<file path="config.mk">
export PLATFORM = ihp-sg13g2
export DESIGN_NAME = buffer4x16_loader
export DESIGN_NICKNAME = d
export VERILOG_FILES = /design/src/rtl/buffer4x16_loader.sv
export SDC_FILE = /design/constraint.sdc
export NUM_CORES = 1
export LEC_CHECK = 0
export ABC_AREA = 1
export BUFFER_PORTS_ARGS = -buffer_cell sg13g2_buf_2
export CAP_MARGIN = 20
export CORE_UTILIZATION = 48
export CTS_CLUSTER_DIAMETER = 120
export DETAILED_ROUTE_END_ITERATION = 6
export PLACE_DENSITY_LB_ADDON = 0.1
export SYNTH_ARGS = -nofsm -noshare
export SYNTH_HDL_FRONTEND = slang
export SYNTH_SLANG_ARGS = --single-unit
</file>
<file path="constraint.sdc">
create_clock -name clk -period 1.35 [get_ports clk]
set_clock_uncertainty 0.05 [all_clocks]
set_input_delay 0.2025 -clock clk [delete_from_list [all_inputs] [get_ports clk]]
set_output_delay 0.2025 -clock clk [all_outputs]
set_load 0.005 [all_outputs]
</file>
<file path="src/rtl/buffer4x16_loader.sv">
// Write-side controller for the 4x16 sliding line buffer: streams image rows from memory into
// the buffer and sweeps readIdx over every 4x4 window once four rows are resident.
module buffer4x16_loader #(
  parameter int unsigned IMG_ROWS  = 16,
  parameter int unsigned ADDR_W    = 8,
  parameter int unsigned BASE_ADDR = 0
) (
  input  logic              clk,
  input  logic              rst_n,
  input  logic              start,
  output logic              mem_rd,
  output logic [ADDR_W-1:0] mem_addr,
  input  logic [31:0]       mem_rdata,
  output logic [31:0]       buf_data,
  output logic [15:0]       buf_en,
  output logic              buf_shift,
  output logic [3:0]        read_idx,
  output logic              win_valid,
  output logic [3:0]        win_row,
  output logic [3:0]        win_col,
  output logic              win_last,
  output logic              busy,
  output logic              done
);

  localparam int unsigned RowW = $clog2(IMG_ROWS);

  typedef enum logic [2:0] {StIdle, StLoad, StShift, StScan, StFin} state_e;

  state_e          state_q;
  logic [2:0]      cnt_q;
  logic [RowW-1:0] row_q;

  assign buf_data = mem_rdata;

  always_ff @(posedge clk) begin
    if (!rst_n) begin
      state_q   <= StIdle;
      cnt_q     <= '0;
      row_q     <= '0;
      mem_rd    <= 1'b0;
      mem_addr  <= '0;
      buf_en    <= '0;
      buf_shift <= 1'b0;
      read_idx  <= '0;
      win_valid <= 1'b0;
      win_row   <= '0;
      win_col   <= '0;
      win_last  <= 1'b0;
      busy      <= 1'b0;
      done      <= 1'b0;
    end else begin
      mem_rd    <= 1'b0;
      buf_en    <= '0;
      buf_shift <= 1'b0;
      win_valid <= 1'b0;
      win_last  <= 1'b0;
      done      <= 1'b0;
      unique case (state_q)
        StIdle: begin
          if (start) begin
            state_q  <= StLoad;
            row_q    <= '0;
            cnt_q    <= '0;
            mem_rd   <= 1'b1;
            mem_addr <= ADDR_W'(BASE_ADDR);
            busy     <= 1'b1;
          end
        end
        StLoad: begin
          // Write enable trails its read strobe by one cycle to meet the read data.
          if (cnt_q == 3'd4) begin
            cnt_q <= '0;
            if (row_q < RowW'(3)) begin
              state_q   <= StShift;
              buf_shift <= 1'b1;
            end else begin
              state_q <= StScan;
            end
          end else begin
            cnt_q  <= cnt_q + 3'd1;
            buf_en <= 16'h8000 >> {cnt_q[1:0], 2'b00};
            if (cnt_q != 3'd3) begin
              mem_rd   <= 1'b1;
              mem_addr <= mem_addr + ADDR_W'(1);
            end
          end
        end
        StShift: begin
          // Address still points at word 3 of the previous row.
          state_q  <= StLoad;
          row_q    <= row_q + RowW'(1);
          mem_rd   <= 1'b1;
          mem_addr <= mem_addr + ADDR_W'(1);
        end
        StScan: begin
          win_valid <= 1'b1;
          win_col   <= read_idx;
          win_row   <= 4'(row_q - RowW'(3));
          if (read_idx == 4'd12) begin
            read_idx <= '0;
            if (row_q == RowW'(IMG_ROWS - 1)) begin
              state_q  <= StFin;
              win_last <= 1'b1;
              done     <= 1'b1;
            end else begin
              state_q   <= StShift;
              buf_shift <= 1'b1;
            end
          end else begin
            read_idx <= read_idx + 4'd1;
          end
        end
        StFin: begin
          state_q <= StIdle;
          busy    <= 1'b0;
        end
        default: state_q <= StIdle;
      endcase
    end
  end

endmodule
</file>
<file path="ihp-sg13g2_excerpts/config.mk">
# From ihp-sg13g2/config.mk (excerpt)
# A value set with ?= is a default, which the design's own settings replace.
export DONT_USE_CELLS += \
sg13g2_lgcp_1 \
sg13g2_sighold \
sg13g2_slgcp_1 \
sg13g2_dfrbp_2
export CORE_MARGIN ?= 17.5
export PLACE_DENSITY ?= 0.65
export MIN_ROUTING_LAYER    ?= Metal2
export MAX_ROUTING_LAYER    ?= Metal5
</file>
<file path="ihp-sg13g2_excerpts/tech.lef">
# From ihp-sg13g2/lef/sg13g2_tech.lef (excerpt)
LAYER Metal2
  TYPE ROUTING ;
  DIRECTION VERTICAL ;
  PITCH 0.48 ;
  WIDTH 0.20 ;
END Metal2
LAYER Metal3
  TYPE ROUTING ;
  DIRECTION HORIZONTAL ;
  PITCH 0.42 ;
  WIDTH 0.20 ;
END Metal3
LAYER Metal4
  TYPE ROUTING ;
  DIRECTION VERTICAL ;
  PITCH 0.48 ;
  WIDTH 0.20 ;
END Metal4
LAYER Metal5
  TYPE ROUTING ;
  DIRECTION HORIZONTAL ;
  PITCH 0.42 ;
  WIDTH 0.20 ;
END Metal5
# From ihp-sg13g2/lef/sg13g2_stdcell.lef (excerpt)
SITE CoreSite
  CLASS CORE ;
  SIZE 0.48 BY 3.78 ;
END CoreSite
</file>
<file path="ihp-sg13g2_excerpts/setRC.tcl">
# From ihp-sg13g2/setRC.tcl (excerpt)
# kohm/um and pF/um, for estimates until the routed wires are extracted.
set_layer_rc -layer Metal2 -resistance 2.53519E-03 -capacitance 1.69121E-04
set_layer_rc -layer Metal3 -resistance 1.54329E-03 -capacitance 1.82832E-04
set_layer_rc -layer Metal4 -resistance 6.31424E-04 -capacitance 1.66454E-04
set_layer_rc -layer Metal5 -resistance 6.84051E-04 -capacitance 8.57431E-05
set_wire_rc -signal -resistance 2.07259E-03 -capacitance 1.73072E-04
set_wire_rc -clock -resistance 2.48603E-03 -capacitance 1.44812E-04
</file>
<file path="ihp-sg13g2_excerpts/cells.lib">
/* Excerpt of the cell library that the flow read, with its values unchanged. It holds, for a
   selection of cell families, the type with the most total area after synthesis of run 1. It also
   covers part of the worst setup path after layout of run 1. Delay tables are given for some arcs
   of that path. Of an arc's conditions, only those that set its delay on the path are kept.
   Everything else is left out. */
/* ihp-sg13g2/lib/sg13g2_stdcell_typ_1p20V_25C.lib */
library (sg13g2_stdcell_typ_1p20V_25C) {
  delay_model : table_lookup;
  capacitive_load_unit (1,pf);
  leakage_power_unit : "1pW";
  time_unit : "1ns";
  voltage_unit : "1V";
  input_threshold_pct_fall : 50;
  input_threshold_pct_rise : 50;
  nom_temperature : 25;
  nom_voltage : 1.2;
  output_threshold_pct_fall : 50;
  output_threshold_pct_rise : 50;
  slew_lower_threshold_pct_fall : 20;
  slew_lower_threshold_pct_rise : 20;
  slew_upper_threshold_pct_fall : 80;
  slew_upper_threshold_pct_rise : 80;
  operating_conditions (sg13g2_stdcell_typ_1p20V_25C) {
    process : 1;
    temperature : 25;
    voltage : 1.2;
  }
  lu_table_template (TIMING_DELAY_7x7ds1) {
    variable_1 : input_net_transition;
    variable_2 : total_output_net_capacitance;
  }
  cell (sg13g2_a21oi_1) {
    area : 9.072;
    cell_leakage_power : 114.477;
    pin (Y) {
      direction : "output";
      function : "!((A1*A2)+B1)";
      timing () {
        related_pin : "B1";
        timing_sense : negative_unate;
        timing_type : combinational;
        when : "(A1 * !A2)";
        cell_rise (TIMING_DELAY_7x7ds1) {
          index_1 ("0.0186, 0.0966, 0.174, 0.3294, 0.6408, 1.263, 2.5074");
          index_2 ("0.001, 0.0234, 0.039, 0.0648, 0.108, 0.18, 0.3");
          values ( \
            "0.0442518, 0.177882, 0.26846, 0.41776, 0.667508, 1.08338, 1.7764", \
            "0.0714742, 0.213119, 0.303945, 0.453705, 0.703854, 1.11994, 1.81422", \
            "0.0880628, 0.246723, 0.338496, 0.488213, 0.738568, 1.15557, 1.84807", \
            "0.110441, 0.306734, 0.407092, 0.56081, 0.811394, 1.22783, 1.92065", \
            "0.141166, 0.397947, 0.520893, 0.695059, 0.958079, 1.3774, 2.0701", \
            "0.181362, 0.523613, 0.681658, 0.900786, 1.2082, 1.66193, 2.36418", \
            "0.233712, 0.687653, 0.901985, 1.1898, 1.58521, 2.13159, 2.91669" \
          );
        }
      }
    }
    pin (A1) {
      direction : "input";
      capacitance : 0.00301392;
    }
    pin (A2) {
      direction : "input";
      capacitance : 0.00304949;
    }
    pin (B1) {
      direction : "input";
      capacitance : 0.00287829;
    }
  }
  cell (sg13g2_buf_1) {
    area : 7.2576;
    cell_leakage_power : 110.317;
    pin (X) {
      direction : "output";
      function : "A";
    }
    pin (A) {
      direction : "input";
      capacitance : 0.00226339;
    }
  }
  cell (sg13g2_buf_2) {
    area : 9.072;
    pin (X) {
      direction : "output";
      function : "A";
      timing () {
        related_pin : "A";
        timing_sense : positive_unate;
        timing_type : combinational;
        cell_rise (TIMING_DELAY_7x7ds1) {
          index_1 ("0.0186, 0.0966, 0.174, 0.3294, 0.6408, 1.263, 2.5074");
          index_2 ("0.001, 0.0468, 0.078, 0.1296, 0.216, 0.36, 0.6");
          values ( \
            "0.0560683, 0.126202, 0.169967, 0.241918, 0.362315, 0.562233, 0.895548", \
            "0.0935084, 0.164723, 0.20844, 0.280341, 0.400506, 0.601202, 0.934418", \
            "0.117733, 0.190429, 0.234213, 0.306203, 0.42641, 0.626761, 0.960431", \
            "0.152792, 0.229717, 0.272788, 0.344359, 0.46425, 0.664215, 0.997503", \
            "0.200937, 0.287749, 0.330368, 0.401223, 0.520785, 0.719891, 1.05289", \
            "0.26609, 0.368462, 0.411913, 0.48229, 0.601108, 0.800279, 1.13212", \
            "0.354724, 0.48041, 0.528316, 0.600564, 0.719995, 0.917843, 1.24889" \
          );
        }
      }
    }
    pin (A) {
      direction : "input";
      capacitance : 0.00261926;
    }
  }
  cell (sg13g2_dfrbpq_1) {
    area : 48.9888;
    cell_leakage_power : 510.516;
    pin (Q) {
      direction : "output";
      function : "IQ";
    }
    pin (CLK) {
      direction : "input";
      capacitance : 0.00276968;
    }
    pin (D) {
      direction : "input";
      capacitance : 0.00141962;
    }
    pin (RESET_B) {
      direction : "input";
      capacitance : 0.00508666;
    }
    ff (IQ,IQN) {
      clear : "RESET_B'";
      clocked_on : "CLK";
      next_state : "D";
    }
  }
  cell (sg13g2_nand2_1) {
    area : 7.2576;
    pin (Y) {
      direction : "output";
      function : "!(A*B)";
      timing () {
        related_pin : "A";
        timing_sense : negative_unate;
        timing_type : combinational;
        cell_fall (TIMING_DELAY_7x7ds1) {
          index_1 ("0.0186, 0.0966, 0.174, 0.3294, 0.6408, 1.263, 2.5074");
          index_2 ("0.001, 0.0234, 0.039, 0.0648, 0.108, 0.18, 0.3");
          values ( \
            "0.0301493, 0.124142, 0.187883, 0.29313, 0.469409, 0.762919, 1.25192", \
            "0.0529312, 0.165599, 0.230177, 0.335584, 0.511926, 0.805905, 1.2946", \
            "0.0657727, 0.201198, 0.27019, 0.377409, 0.55381, 0.84744, 1.33675", \
            "0.083334, 0.257155, 0.338092, 0.455491, 0.636576, 0.930417, 1.41947", \
            "0.108238, 0.339725, 0.442995, 0.58445, 0.789091, 1.09727, 1.58804", \
            "0.142924, 0.458353, 0.594399, 0.778627, 1.03151, 1.38982, 1.91688", \
            "0.191579, 0.617376, 0.80621, 1.05328, 1.38733, 1.84044, 2.47157" \
          );
        }
      }
    }
    pin (A) {
      direction : "input";
      capacitance : 0.00288593;
    }
    pin (B) {
      direction : "input";
      capacitance : 0.00297812;
    }
  }
}
</file>
; After elaboration in Yosys (flattened, before gate mapping)
; Cells that the tools add are included.
[classes]
div_mod_pow = 0
addsub = 5
shifts = 1
magnitude_cmp = 1
multipliers = 0
muxes = 29
n_eq_ne = 13
n_reduce_logical = 12
bitwise_logic = 2
[op_table]
columns = operator, count
row1 = 8-bit two-way mux, 3
row2 = 8-bit one-hot mux with 3 select lines, 1
row3 = 3-bit two-way mux, 6
row4 = "16-bit by 4-bit right shift with 16-bit output, first input constant", 1
row5 = 3-bit one-hot mux with 4 select lines, 1
row6 = 1-bit two-way mux, 11
row7 = "2-bit inequality test, second input constant", 5
row8 = "4-bit by 1-bit adder with 4-bit output, second input constant", 2
row9 = "8-bit by 1-bit adder with 8-bit output, second input constant", 1
row10 = "4-bit == test, second input constant", 2
row11 = 4-bit two-way mux, 2
row12 = 4-bit one-hot mux with 2 select lines, 1
row13 = "3-bit by 2-bit == test with 1-bit output, second input constant", 2
row14 = "3-bit == test, second input constant", 2
row15 = 3-bit one-hot mux with 2 select lines, 1
row16 = 2-bit AND reduction, 3
row17 = 3-bit AND reduction, 2
row18 = 2-bit nonzero test, 3
row19 = "4-bit by 2-bit less-than comparator with 1-bit output, second input constant", 1
row20 = 1-bit one-hot mux with 2 select lines, 2
row21 = 4-bit AND reduction, 1
row22 = "4-bit by 2-bit subtractor with 4-bit output, second input constant", 1
row23 = "3-bit by 1-bit adder with 3-bit output, second input constant", 1
row24 = "3-bit by 1-bit == test with 1-bit output, second input constant", 1
row25 = other kinds (6), 7
[word_totals]
inputBits = 35
reg_bits = 51
out_inout_bits = 74
latch_bits = 0
rom_bits = 0
mem_count = 0
ram_bits = 0

; Depth between registers and ports, before layout
; Gate-level depths: netlist of run 1.
[depth]
depth_word = 4
depth_mapped = 8

; Worst setup path before layout of run 1
; No wires, ideal clock.
[synth_path]
path_kind = reg-to-reg
start = reg state_q[1]
end = reg mem_addr[7]
stages_incl_launch_ff = 7
arrival_time_ps = 802
t_required_ps = 1179
n_path_buf = 0
path_slack_ps = 377
cell_sequence = dfrbpq_1 -> o21ai_1 -> inv_2 -> a21oi_2 -> inv_4 -> nand3_1 -> nor2b_1
[synth_via]
elab_chain_cells = 3
[synth_lines]
columns = item, line_no
row1 = "start, declared", 30  ; state_e state_q;
row2 = "start signal, assigned", 38  ; state_q <= StIdle;
row3 = "start signal, assigned", 62  ; state_q <= StLoad;
row4 = "start signal, assigned", 75  ; state_q <= StShift;
row5 = 3-bit by 1-bit == test with 1-bit output (tied with other cells), 59  ; unique case (state_q)
row6 = 2-bit inequality test (no source line) or 3-bit nonzero test (tied branches), -
row7 = 4-bit AND reduction (no source line), -
row8 = "end signal, assigned", 66  ; mem_addr <= ADDR_W'(BASE_ADDR);
row9 = "end signal, assigned", 85  ; mem_addr <= mem_addr + ADDR_W'(1);
row10 = "end signal, assigned", 94  ; mem_addr <= mem_addr + ADDR_W'(1);
row11 = "end, declared", 12  ; output logic [ADDR_W-1:0] mem_addr,
; Parallel ways exist; a longest one is shown, timed or not.
; A chain may end at the register's enable or synchronous reset.

; Worst setup path after layout of run 1
[layout_path]
start = reg state_q[0]
end = reg win_row[2]
[layout_via]
elab_chain_cells = 1
[layout_lines]
columns = item, line_no
row1 = 3-bit by 2-bit == test with 1-bit output, 59
row2 = "end signal, assigned", 99  ; win_row <= 4'(row_q - RowW'(3));
row3 = "end, declared", 19  ; output logic [3:0] win_row,
; Every way passes these cells.

; Use of the excerpt's cells after synthesis of run 1
[synth_cells_by_type]
columns = lib_cell, count, total_area_um2
row1 = dfrbpq_1, 39, 1910.6
row2 = buf_1, 48, 348.4
row3 = a21oi_1, 31, 281.2
row4 = nand2_1, 36, 261.3
row5 = buf_2, 2, 18.1
row6 = other types (24), 104, 890.8
row7 = all cells, 260, 3710.3

; Worst setup path after layout of run 1, arc by arc
; Extracted parasitics: loads include the wires, and delays are computed at the effective capacitance, not at the whole load.
[layout_launch]
path_kind = reg-to-reg
launch_clk_at_ns = 0.2268
[layout_path_arcs]
columns = lib_cell, arc, edges, wire_delay_in_ns, input_transition_ns, load_cap_pF, arc_delay_ns, out_arrival_ns
row1 = dfrbpq_1, CLK to Q, rise to rise, 0.0000, 0.0408, 0.0207, 0.2244, 0.4512
row2 = inv_1, A to Y, rise to fall, 0.0001, 0.0912, 0.0136, 0.0812, 0.5325
row3 = nor2_1, B to Y, fall to rise, 0.0001, 0.0615, 0.0069, 0.0848, 0.6174
row4 = nand2_1, A to Y, rise to fall, 0.0000, 0.0792, 0.0243, 0.1599, 0.7774
row5 = inv_1, A to Y, fall to rise, 0.0003, 0.1500, 0.0246, 0.1541, 0.9317
row6 = buf_2, A to X, rise to rise, 0.0001, 0.1238, 0.0355, 0.1557, 1.0875
row7 = o21ai_1, A2 to Y, rise to fall, 0.0005, 0.0829, 0.0041, 0.0728, 1.1608
row8 = a21oi_1, B1 to Y, fall to rise, 0.0000, 0.0615, 0.0027, 0.0697, 1.2305
[layout_path_end]
arrival_time_ns = 1.2305
t_required_ns = 1.4024
path_slack_ns = 0.1719

==> results_dict.tcl, run 1 <==
set metrics [dict create \
    routed.top_layer "Metal4" \
    avgRoutedWirePerCell_um 19.6 \
    reg2reg_from "state_q[0]" \
    synth_comb_area_leader "simple AND/OR/NAND/NOR gates" \
    p_sw_frac 0.186 \
    required_ns 1.40 \
    grt_antenna_before_repair 0 \
    holdCritPathClass "input port to register" \
    synthDistinctLibCells 29 \
    grt_max_degree 9 \
    cts_tree "built" \
    nNetsFinal 345 \
    critical_path_arrival_ns 1.23 \
    finalHoldViolCount 0 \
    fp.coreArea_mm2 0.00726 \
    fp-row-count 22 \
    drtPass1Iterations 4 \
    syn2layout_area_growth_pct 12.9 \
    synth_top_area_frac 0.515 \
    synth_top_cell_by_area "dfrbpq_1" \
    postCtsSetupBuffers 0 \
    clock_path_buffers 2 \
    slowest_delay_ns 0.22 \
    die_y_um 123 \
    rsz0062_at_grt "false" \
    pwr-share-comb 0.110 \
    routed-wl-metal4_um 74 \
    hold_ws_ns 0.135 \
    wirelength_metal2_mm 3.16 \
    synth_area_per_cell_um2 14.3 \
    slew_headroom 0.916 \
    hp-start "rst_n" \
    p_seq_frac 0.688 \
    cts_hold_buffers 0 \
    grt_pass1_vias 1685 \
    leakagePower_uw 0.200 \
    yosysMostFrequentCell "buf_1" \
    synth_commonest_cells "buf_1, dfrbpq_1, nand2_1" \
    p_int_uw 1990 \
    io_buffers 32 \
    overflow 0 \
    routed_via_density 5.23 \
    synth-main-ff-cell "dfrbpq_1" \
    numCtsBuffers 9 \
    fp.dieW_um 123 \
    worstSetupPathType "register to register" \
    seq_area_frac_synth 0.515 \
    p_sw_uw 455 \
    fillers 436 \
    crit_start "state_q[0]" \
    diodes 0 \
    ys_ff_latch 39 \
    grt_use_total 0.0582 \
    synth_mux_area_frac 0 \
    cts-htree-levels 3 \
    fin_crit_sh 0.873 \
    final_util 0.576 \
    status "finished, final reports clean" \
    powerDensity_mw_per_mm2 583 \
    clkSinkCount 39 \
    setup_viol 0 \
    holdPathStages 3 \
    drv_slew 0 \
    cp_cell_sequence "inv_1 > nor2_1 > nand2_1 > inv_1 > buf_2 > o21ai_1 > a21oi_1" \
    synth_cells 260 \
    drt_iter0_drc 54 \
    routed_wl_mm 6.05 \
    dp_cells 299 \
    fin_cells 309 \
    slowest_stage "dfrbpq_1" \
    synthXorXnorAreaFrac 0.00782 \
    worst_pin_slew_ns 0.211 \
    pin_count 109 \
    root_buffer "buf_4" \
    wl_metal3_mm 2.82 \
    reg2reg_depth 7 \
    fin_setup_tns_ns 0 \
    startpoint_type "register" \
    yosysWarnings 1 \
    place.gp.congestion 0.503 \
    drv_fanout 0 \
    cap_viol_max_count 0 \
    min_period_ns 1.18 \
    synth-simple-area-share 0.206 \
    clock_power_share 0.202 \
    path_clk_slew_ns 0.04 \
    synthTopCellsByArea "dfrbpq_1, buf_1, a21oi_1" \
    start_util 0.511 \
    drive_above_1_share 0.168 \
    synth_area_mm2 0.00371 \
    synth_compound_area_frac 0.125 \
    nWellTaps 0 \
    grt_pass1_wl_mm 9.94 \
    ir_worst_vdd_v 0.00503 \
    critical_path.max_fanout 8 \
    fp.dieArea_mm2 0.0151 \
    cp_common_cell "inv_1" \
    worstSkewPairLatency_ns 0.23 \
    drc_errors 0 \
    dp_hpwl_mm 4.86 \
    cts_resized 0 \
    ant_nets 0 \
    end_kind "register" \
    vias 1616 \
    fmax_mhz 849 \
]
## critical path: cells and delay by family (launching register included)
family,cells,cell delay (ns)
AOI/OAI and AO/OA,2,0.14
buffers and inverters,3,0.39
DFF,1,0.22
and+or+nand+nor,2,0.24
## flip-flops by register name (all words and copies together) (netlist names)
signal / flops
read_idx: 4
done: 1
win_row: 4
row_q: 4
state_q: 3
cnt_q: 3
busy: 1
mem_rd: 1
buf_shift: 1
mem_addr: 8
win_col: 4
buf_en: 4
win_valid: 1
## layout make-up
class                   count  area, um2  area share
clock buffers               9        131      0.0312
clock inverters             1       5.44     0.00130
inverters                  28        160      0.0381
multi-input cells         141       1260       0.301
flip-flops and latches     39       1910       0.456
tie cells                  51        370      0.0884
repair buffers             40        352      0.0841
## placed cells by master, fill, tap and decap left out, drive strengths merged
| master | n |
|---|---|
| xnor2 | 1 |
| nand2 | 36 |
| nand3b | 2 |
| nand3 | 6 |
| nor2b | 4 |
| a21oi | 32 |
| dfrbpq | 39 |
| o21ai | 12 |
| nor4 | 2 |
| inv | 29 |
| nand4 | 2 |
| a21o | 1 |
| a22oi | 3 |
| and3 | 1 |
| a221oi | 1 |
| buf | 49 |
| nand2b | 2 |
| tiehi | 39 |
| xor2 | 1 |
| nor2 | 20 |
| or2 | 1 |
| tielo | 12 |
| nor3 | 14 |
## logic make-up after synthesis
family          after synthesis
flops                        39
simple gates                 90
other cells                   2
buf+inv                      78
xor+xnor                      2
compound gates               49
## metrics by stage
| step | total power, uW | cell area [um2] | setup WS, ns |
|---|---|---|---|
| 4_1_cts | 2460 | 4190 | 0.162 |
| 3_3_place_gp | 1970 | 4050 | 0.213 |
| 6_report | 2440 | 4190 | 0.172 |
| 3_5_place_dp | 1970 | 4050 | 0.177 |
| 5_1_grt | 2540 | 4190 | 0.0307 |
| 2_1_floorplan | 1910 | 4070 | 0.377 |
## power groups by stage
stage	clock network, uW	registers [uW]	logic [uW]
after global routing	550	1690	306
after CTS	510	1680	269
final	493	1680	268
after global placement	0	1700	266
after floorplan	0	1690	213
after detailed placement	0	1700	268
## metal layers
layer	global-route usage	up-vias
Metal1	-	879
Metal4	0.00123	0
Metal5	0	-
Metal2	0.143	708
Metal3	0.0944	29
## final timing paths
kind,endpoint,slack [ns]
setup / recovery,win_row[2],0.17
hold / removal,mem_addr[7],0.14
setup reg to reg,win_row[2],0.17
hold reg to reg,win_col[2],0.24
(Power assumes the default switching activity.)
==> run 2, diff against run 1 <==
--- a/config.mk
+++ b/config.mk
@@ -12,6 +12,7 @@
 export CTS_CLUSTER_DIAMETER = 120
 export DETAILED_ROUTE_END_ITERATION = 6
 export PLACE_DENSITY_LB_ADDON = 0.1
+export REMOVE_ABC_BUFFERS = 1
 export SYNTH_ARGS = -nofsm -noshare
 export SYNTH_HDL_FRONTEND = slang
 export SYNTH_SLANG_ARGS = --single-unit
==> run 2 against run 1 <==
  * Sequential share of layout area shrank 0.22 points
  * Die area is the same
  * Total power rose by 0.27%
  * Via count grew 6.3%
  * Highest routed layer is now Metal5
==> results_dict.tcl, run 2 (synthesis results as in run 1) <==
set metrics [dict create \
    routed-wl-metal4_um 122 \
    grt_pass1_vias 1755 \
    cap_viol_max_count 0 \
    startpoint_type "register" \
    min_period_ns 1.17 \
    path_clk_slew_ns 0.04 \
    final_util 0.579 \
    holdPathStages 3 \
    setup_viol 0 \
    reg2reg_from "state_q[0]" \
    fin_crit_sh 0.863 \
    end_kind "register" \
    fin_setup_tns_ns 0 \
    ant_nets 0 \
    grt_pass1_wl_mm 11.0 \
    grt_max_degree 9 \
    fp-row-count 22 \
    fp.coreArea_mm2 0.00726 \
    avgRoutedWirePerCell_um 23.5 \
    routed_via_density 5.51 \
    drv_fanout 0 \
    start_util 0.511 \
    nNetsFinal 348 \
    io_buffers 32 \
    largest_register_ffs 8 \
    root_buffer "buf_4" \
    wirelength_metal2_mm 3.72 \
    required_ns 1.40 \
    rsz0062_at_grt "false" \
    grt_use_total 0.0677 \
    fp.dieArea_mm2 0.0151 \
    leakagePower_uw 0.202 \
    top_register "mem_addr" \
    place.gp.congestion 0.486 \
    slew_headroom 0.918 \
    holdCritPathClass "input port to register" \
    powerDensity_mw_per_mm2 582 \
    hp-start "start" \
    worstSetupPathType "register to register" \
    drtPass1Iterations 6 \
    overflow 0 \
    die_y_um 123 \
    grt_antenna_before_repair 0 \
    dp_hpwl_mm 5.83 \
    diodes 0 \
    fp.dieW_um 123 \
    syn2layout_area_growth_pct 13.4 \
    cts_tree "built" \
    wl_metal3_mm 2.87 \
    nWellTaps 0 \
    vias 1718 \
    reg2reg_depth 7 \
    drv_slew 0 \
    status "finished, final reports clean" \
    finalHoldViolCount 0 \
    drt_iter0_drc 73 \
    drive_above_1_share 0.163 \
    cts-htree-levels 3 \
    r2r-end "win_row[0]" \
    worstSkewPairLatency_ns 0.23 \
    critical_path_arrival_ns 1.21 \
    fmax_mhz 858 \
    mostFrequentLayoutCells "dfrbpq_1, tiehi, nand2_1" \
    clock_path_buffers 2 \
    hold_ws_ns 0.147 \
    pin_count 109 \
    worst_pin_slew_ns 0.205 \
    cts_resized 0 \
    min_to "busy" \
    routed_wl_mm 7.32 \
    critical_path.max_fanout 8 \
    drc_errors 0 \
    numCtsBuffers 9 \
    clkSinkCount 39 \
    routed.top_layer "Metal5" \
    ir_worst_vdd_v 0.00337 \
    ff2ff_setup_slack_ns 0.18 \
]
## run 2: cell count changes in the layout (fill, tap and decap cells not counted)
| cell | delta |
|---|---|
| buf_1 | +4 |
| buf_2 | -1 |
## run 2: worst max-delay path by stage
| stage | from | end | slack (ns) | cells after the start |
|---|---|---|---|---|
| after detailed placement | start | mem_addr[1] | 0.17 | 7 |
| after global placement | start | mem_addr[7] | 0.22 | 7 |
| final | state_q[0] | win_row[0] | 0.18 | 7 |
| after global routing | state_q[1] | mem_addr[1] | 0.04 | 7 |
| after floorplan | state_q[0] | read_idx[3] | 0.11 | 6 |
| after CTS | state_q[1] | mem_addr[1] | 0.18 | 5 |
## run 2: routing by layer
metal   up-vias  GRT usage
Metal1      883          -
Metal2      759      0.159
Metal3       48     0.0967
Metal4       28          0
Metal5        -     0.0203
## run 2: cell type report
cell class	instances	area, um2
Clock buffer	9	131
Clock inverter	1	5.44
Fill cell	423	3060
Inverter	28	160
Multi-Input combinational cell	141	1260
Sequential cell	39	1910
Tie cell	51	370
Timing Repair Buffer	43	372
## run 2: power by group
group | switching, uW | internal, uW
Sequential | 34.8 | 1650
Combinational | 179 | 97.6
Clock | 245 | 246
## run 2: metrics by stage
stage / power (uW) / cell area [um2] / setup WS [ns] / instances
final: 2450 / 4210 / 0.185 / 312
after floorplan: 1870 / 3700 / 0.112 / 259
after CTS: 2470 / 4190 / 0.176 / 309
after detailed placement: 1970 / 4050 / 0.171 / 299
after global placement: 1960 / 4050 / 0.217 / 299
after global routing: 2570 / 4210 / 0.0406 / 312
## run 2: worst max-delay path, cell delays in order, from the launching register on
cell      delay, ns
dfrbpq_1       0.22
inv_1          0.08
nor2_1         0.09
nand2_1        0.12
inv_1          0.11
buf_1          0.18
buf_1          0.12
a21oi_1        0.07
## run 2: what timing repair did
item	4_1_cts	5_1_grt
endpoints found under the setup margin	0	1
hold buffers	0	0
endpoints found under the hold margin	0	0
setup buffers	0	3
==> run 3, diff against run 2 <==
==> constraint.sdc (replaced) <==
create_clock -name clk -period 1.1 [get_ports clk]
set_clock_uncertainty 0.05 [all_clocks]
set_input_delay 0.165 -clock clk [delete_from_list [all_inputs] [get_ports clk]]
set_output_delay 0.165 -clock clk [all_outputs]
set_load 0.005 [all_outputs]
==> run 3 against run 2 <==
  * Critical path depth stayed put
  * Largest cell class unchanged
  * Final area is 4.4% higher
  * Critical path type unchanged
  * Highest routed layer unchanged
  * Worst setup slack worse by 0.11 ns
  * Global-route usage is 0.46 points higher
  * Non-clock buffer count is 20 higher
  * Sequential cell count stayed put
  * Total power is 25% higher
  * Sequential power is 23% higher
  * Clock power is 21% higher
  * Fmax is 14% higher
==> results_dict.tcl, run 3 (synthesis results as in run 1) <==
set metrics [dict create \
    path_buf_inv 0 \
    slowest_stage "dfrbpq_2" \
    overflow 0 \
    cp_common_cell "nor2_2" \
    fin_crit_sh 0.933 \
    critical_path.top_delay_family "simple AND/OR/NAND/NOR gates" \
    nWellTaps 0 \
    cts_tree "built" \
    drv_slew 0 \
    rsz0062_at_grt "false" \
    grt_pass1_wl_mm 11.7 \
    place.gp.congestion 0.486 \
    die_y_um 123 \
    worstSetupPathType "register to register" \
    largest_register_ffs 8 \
    powerDensity_mw_per_mm2 695 \
    clock_path_buffers 2 \
    avgRoutedWirePerCell_um 23.1 \
    path_clk_slew_ns 0.04 \
    wl_metal3_mm 2.98 \
    startpoint_type "register" \
    layout_commonest_cell "tiehi" \
    fin_cells 332 \
    end_kind "register" \
    fp.dieArea_mm2 0.0151 \
    slowest_delay_ns 0.22 \
    place_ws_ns 0.0274 \
    min_period_ns 1.03 \
    fp-row-count 22 \
    drt_iter0_drc 136 \
    mostFrequentLayoutCells "tiehi, dfrbpq_1, nand2_1" \
    fillers 415 \
    drtPass1Iterations 4 \
    final_util 0.605 \
    routed_wl_mm 7.66 \
    routed-wl-metal4_um 101 \
    drive_above_1_share 0.190 \
    vias 1792 \
    grt_pass1_vias 1812 \
    status "finished, final reports clean" \
    setup_viol 0 \
    critical_path.max_fanout 7 \
    dp_hpwl_mm 6.19 \
    setup_ws_ns 0.0738 \
    grt_max_degree 9 \
    start_util 0.511 \
    finalHoldViolCount 0 \
    worst_pin_slew_ns 0.208 \
    drv_fanout 0 \
    cap_viol_max_count 0 \
    io_buffers 32 \
    wirelength_metal2_mm 3.94 \
    slew_headroom 0.917 \
    pin_count 109 \
    grt_use_total 0.0723 \
    critical_path_arrival_ns 1.07 \
    fmax_mhz 974 \
    root_buffer "buf_4" \
    syn2layout_area_growth_pct 18.4 \
    drc_errors 0 \
    dp_cells 318 \
    design_area_mm2 0.00439 \
    clkSinkCount 39 \
    fp.coreArea_mm2 0.00726 \
    place_area_mm2 0.00419 \
    leakagePower_uw 0.194 \
    nNetsFinal 368 \
    cp_cell_sequence "nor2_2 > nand2_1 > nor2_2 > a21oi_2 > nor2_2 > nand2b_1 > a22oi_1" \
    routed_via_density 5.40 \
    cts-htree-levels 3 \
    fp.dieW_um 123 \
    numCtsBuffers 9 \
    grt_antenna_before_repair 0 \
    worstSkewPairLatency_ns 0.22 \
    diodes 0 \
    holdCritPathClass "input port to register" \
    fin_setup_tns_ns 0 \
    ant_nets 0 \
    required_ns 1.15 \
    ir_worst_vdd_v 0.0124 \
    top_register "mem_addr" \
]
[run 3: final timing paths]
| check | endpoint | depth (start not counted) | from | slack (ns) |
|---|---|---|---|---|
| hold / removal | mem_addr[7] | 3 | rst_n | 0.11 |
| setup / recovery | mem_addr[6] | 7 | state_q[1] | 0.07 |
| hold reg to reg | win_col[1] | 2 | win_col[1] | 0.25 |
| setup reg to reg | mem_addr[6] | 7 | state_q[1] | 0.07 |
[run 3: through the flow]
stage                     hold WS, ns  power [uW]
after detailed placement        0.242        2450
after floorplan                 0.201        2300
final                           0.105        3060
after global placement          0.226        2440
after CTS                      0.0970        3040
after global routing           0.0942        3200
[run 3: area by class of cell]
type                       count  area (um2)  area share
tie                           51         370      0.0843
clock inverter                 1        5.44     0.00124
clock buffer                   9         131      0.0297
timing repair buffer          63         517       0.118
multi-input combinational    141        1290       0.294
sequential                    39        1920       0.436
inverter                      28         163      0.0372
[run 3: per-layer routing]
metal,vias up,share of wire,GRT usage
Metal1,931,-,-
Metal2,774,0.51,0.170
Metal3,55,0.39,0.105
Metal4,32,0.013,0
Metal5,-,0.082,0.0203
[run 3: timing repair]
| item | CTS | global route |
|---|---|---|
| setup endpoints to repair | 0 | 25 |
| gates resized for setup | 0 | 12 |
| setup buffers | 0 | 4 |
| hold buffers | 0 | 0 |
[run 3: power by group]
part / internal [uW] / switching [uW]
combinational: 149 / 244
sequential: 2020 / 43.9
clock: 302 / 292
total: 2470 / 581
[run 3: worst register-to-register path, stage delays in order (launching register included)]
cell and delay [ns]:
dfrbpq_2 0.22, nor2_2 0.07, nand2_1 0.07, nor2_2 0.08, a21oi_2 0.16, nor2_2 0.11
nand2b_1 0.07, a22oi_1 0.07
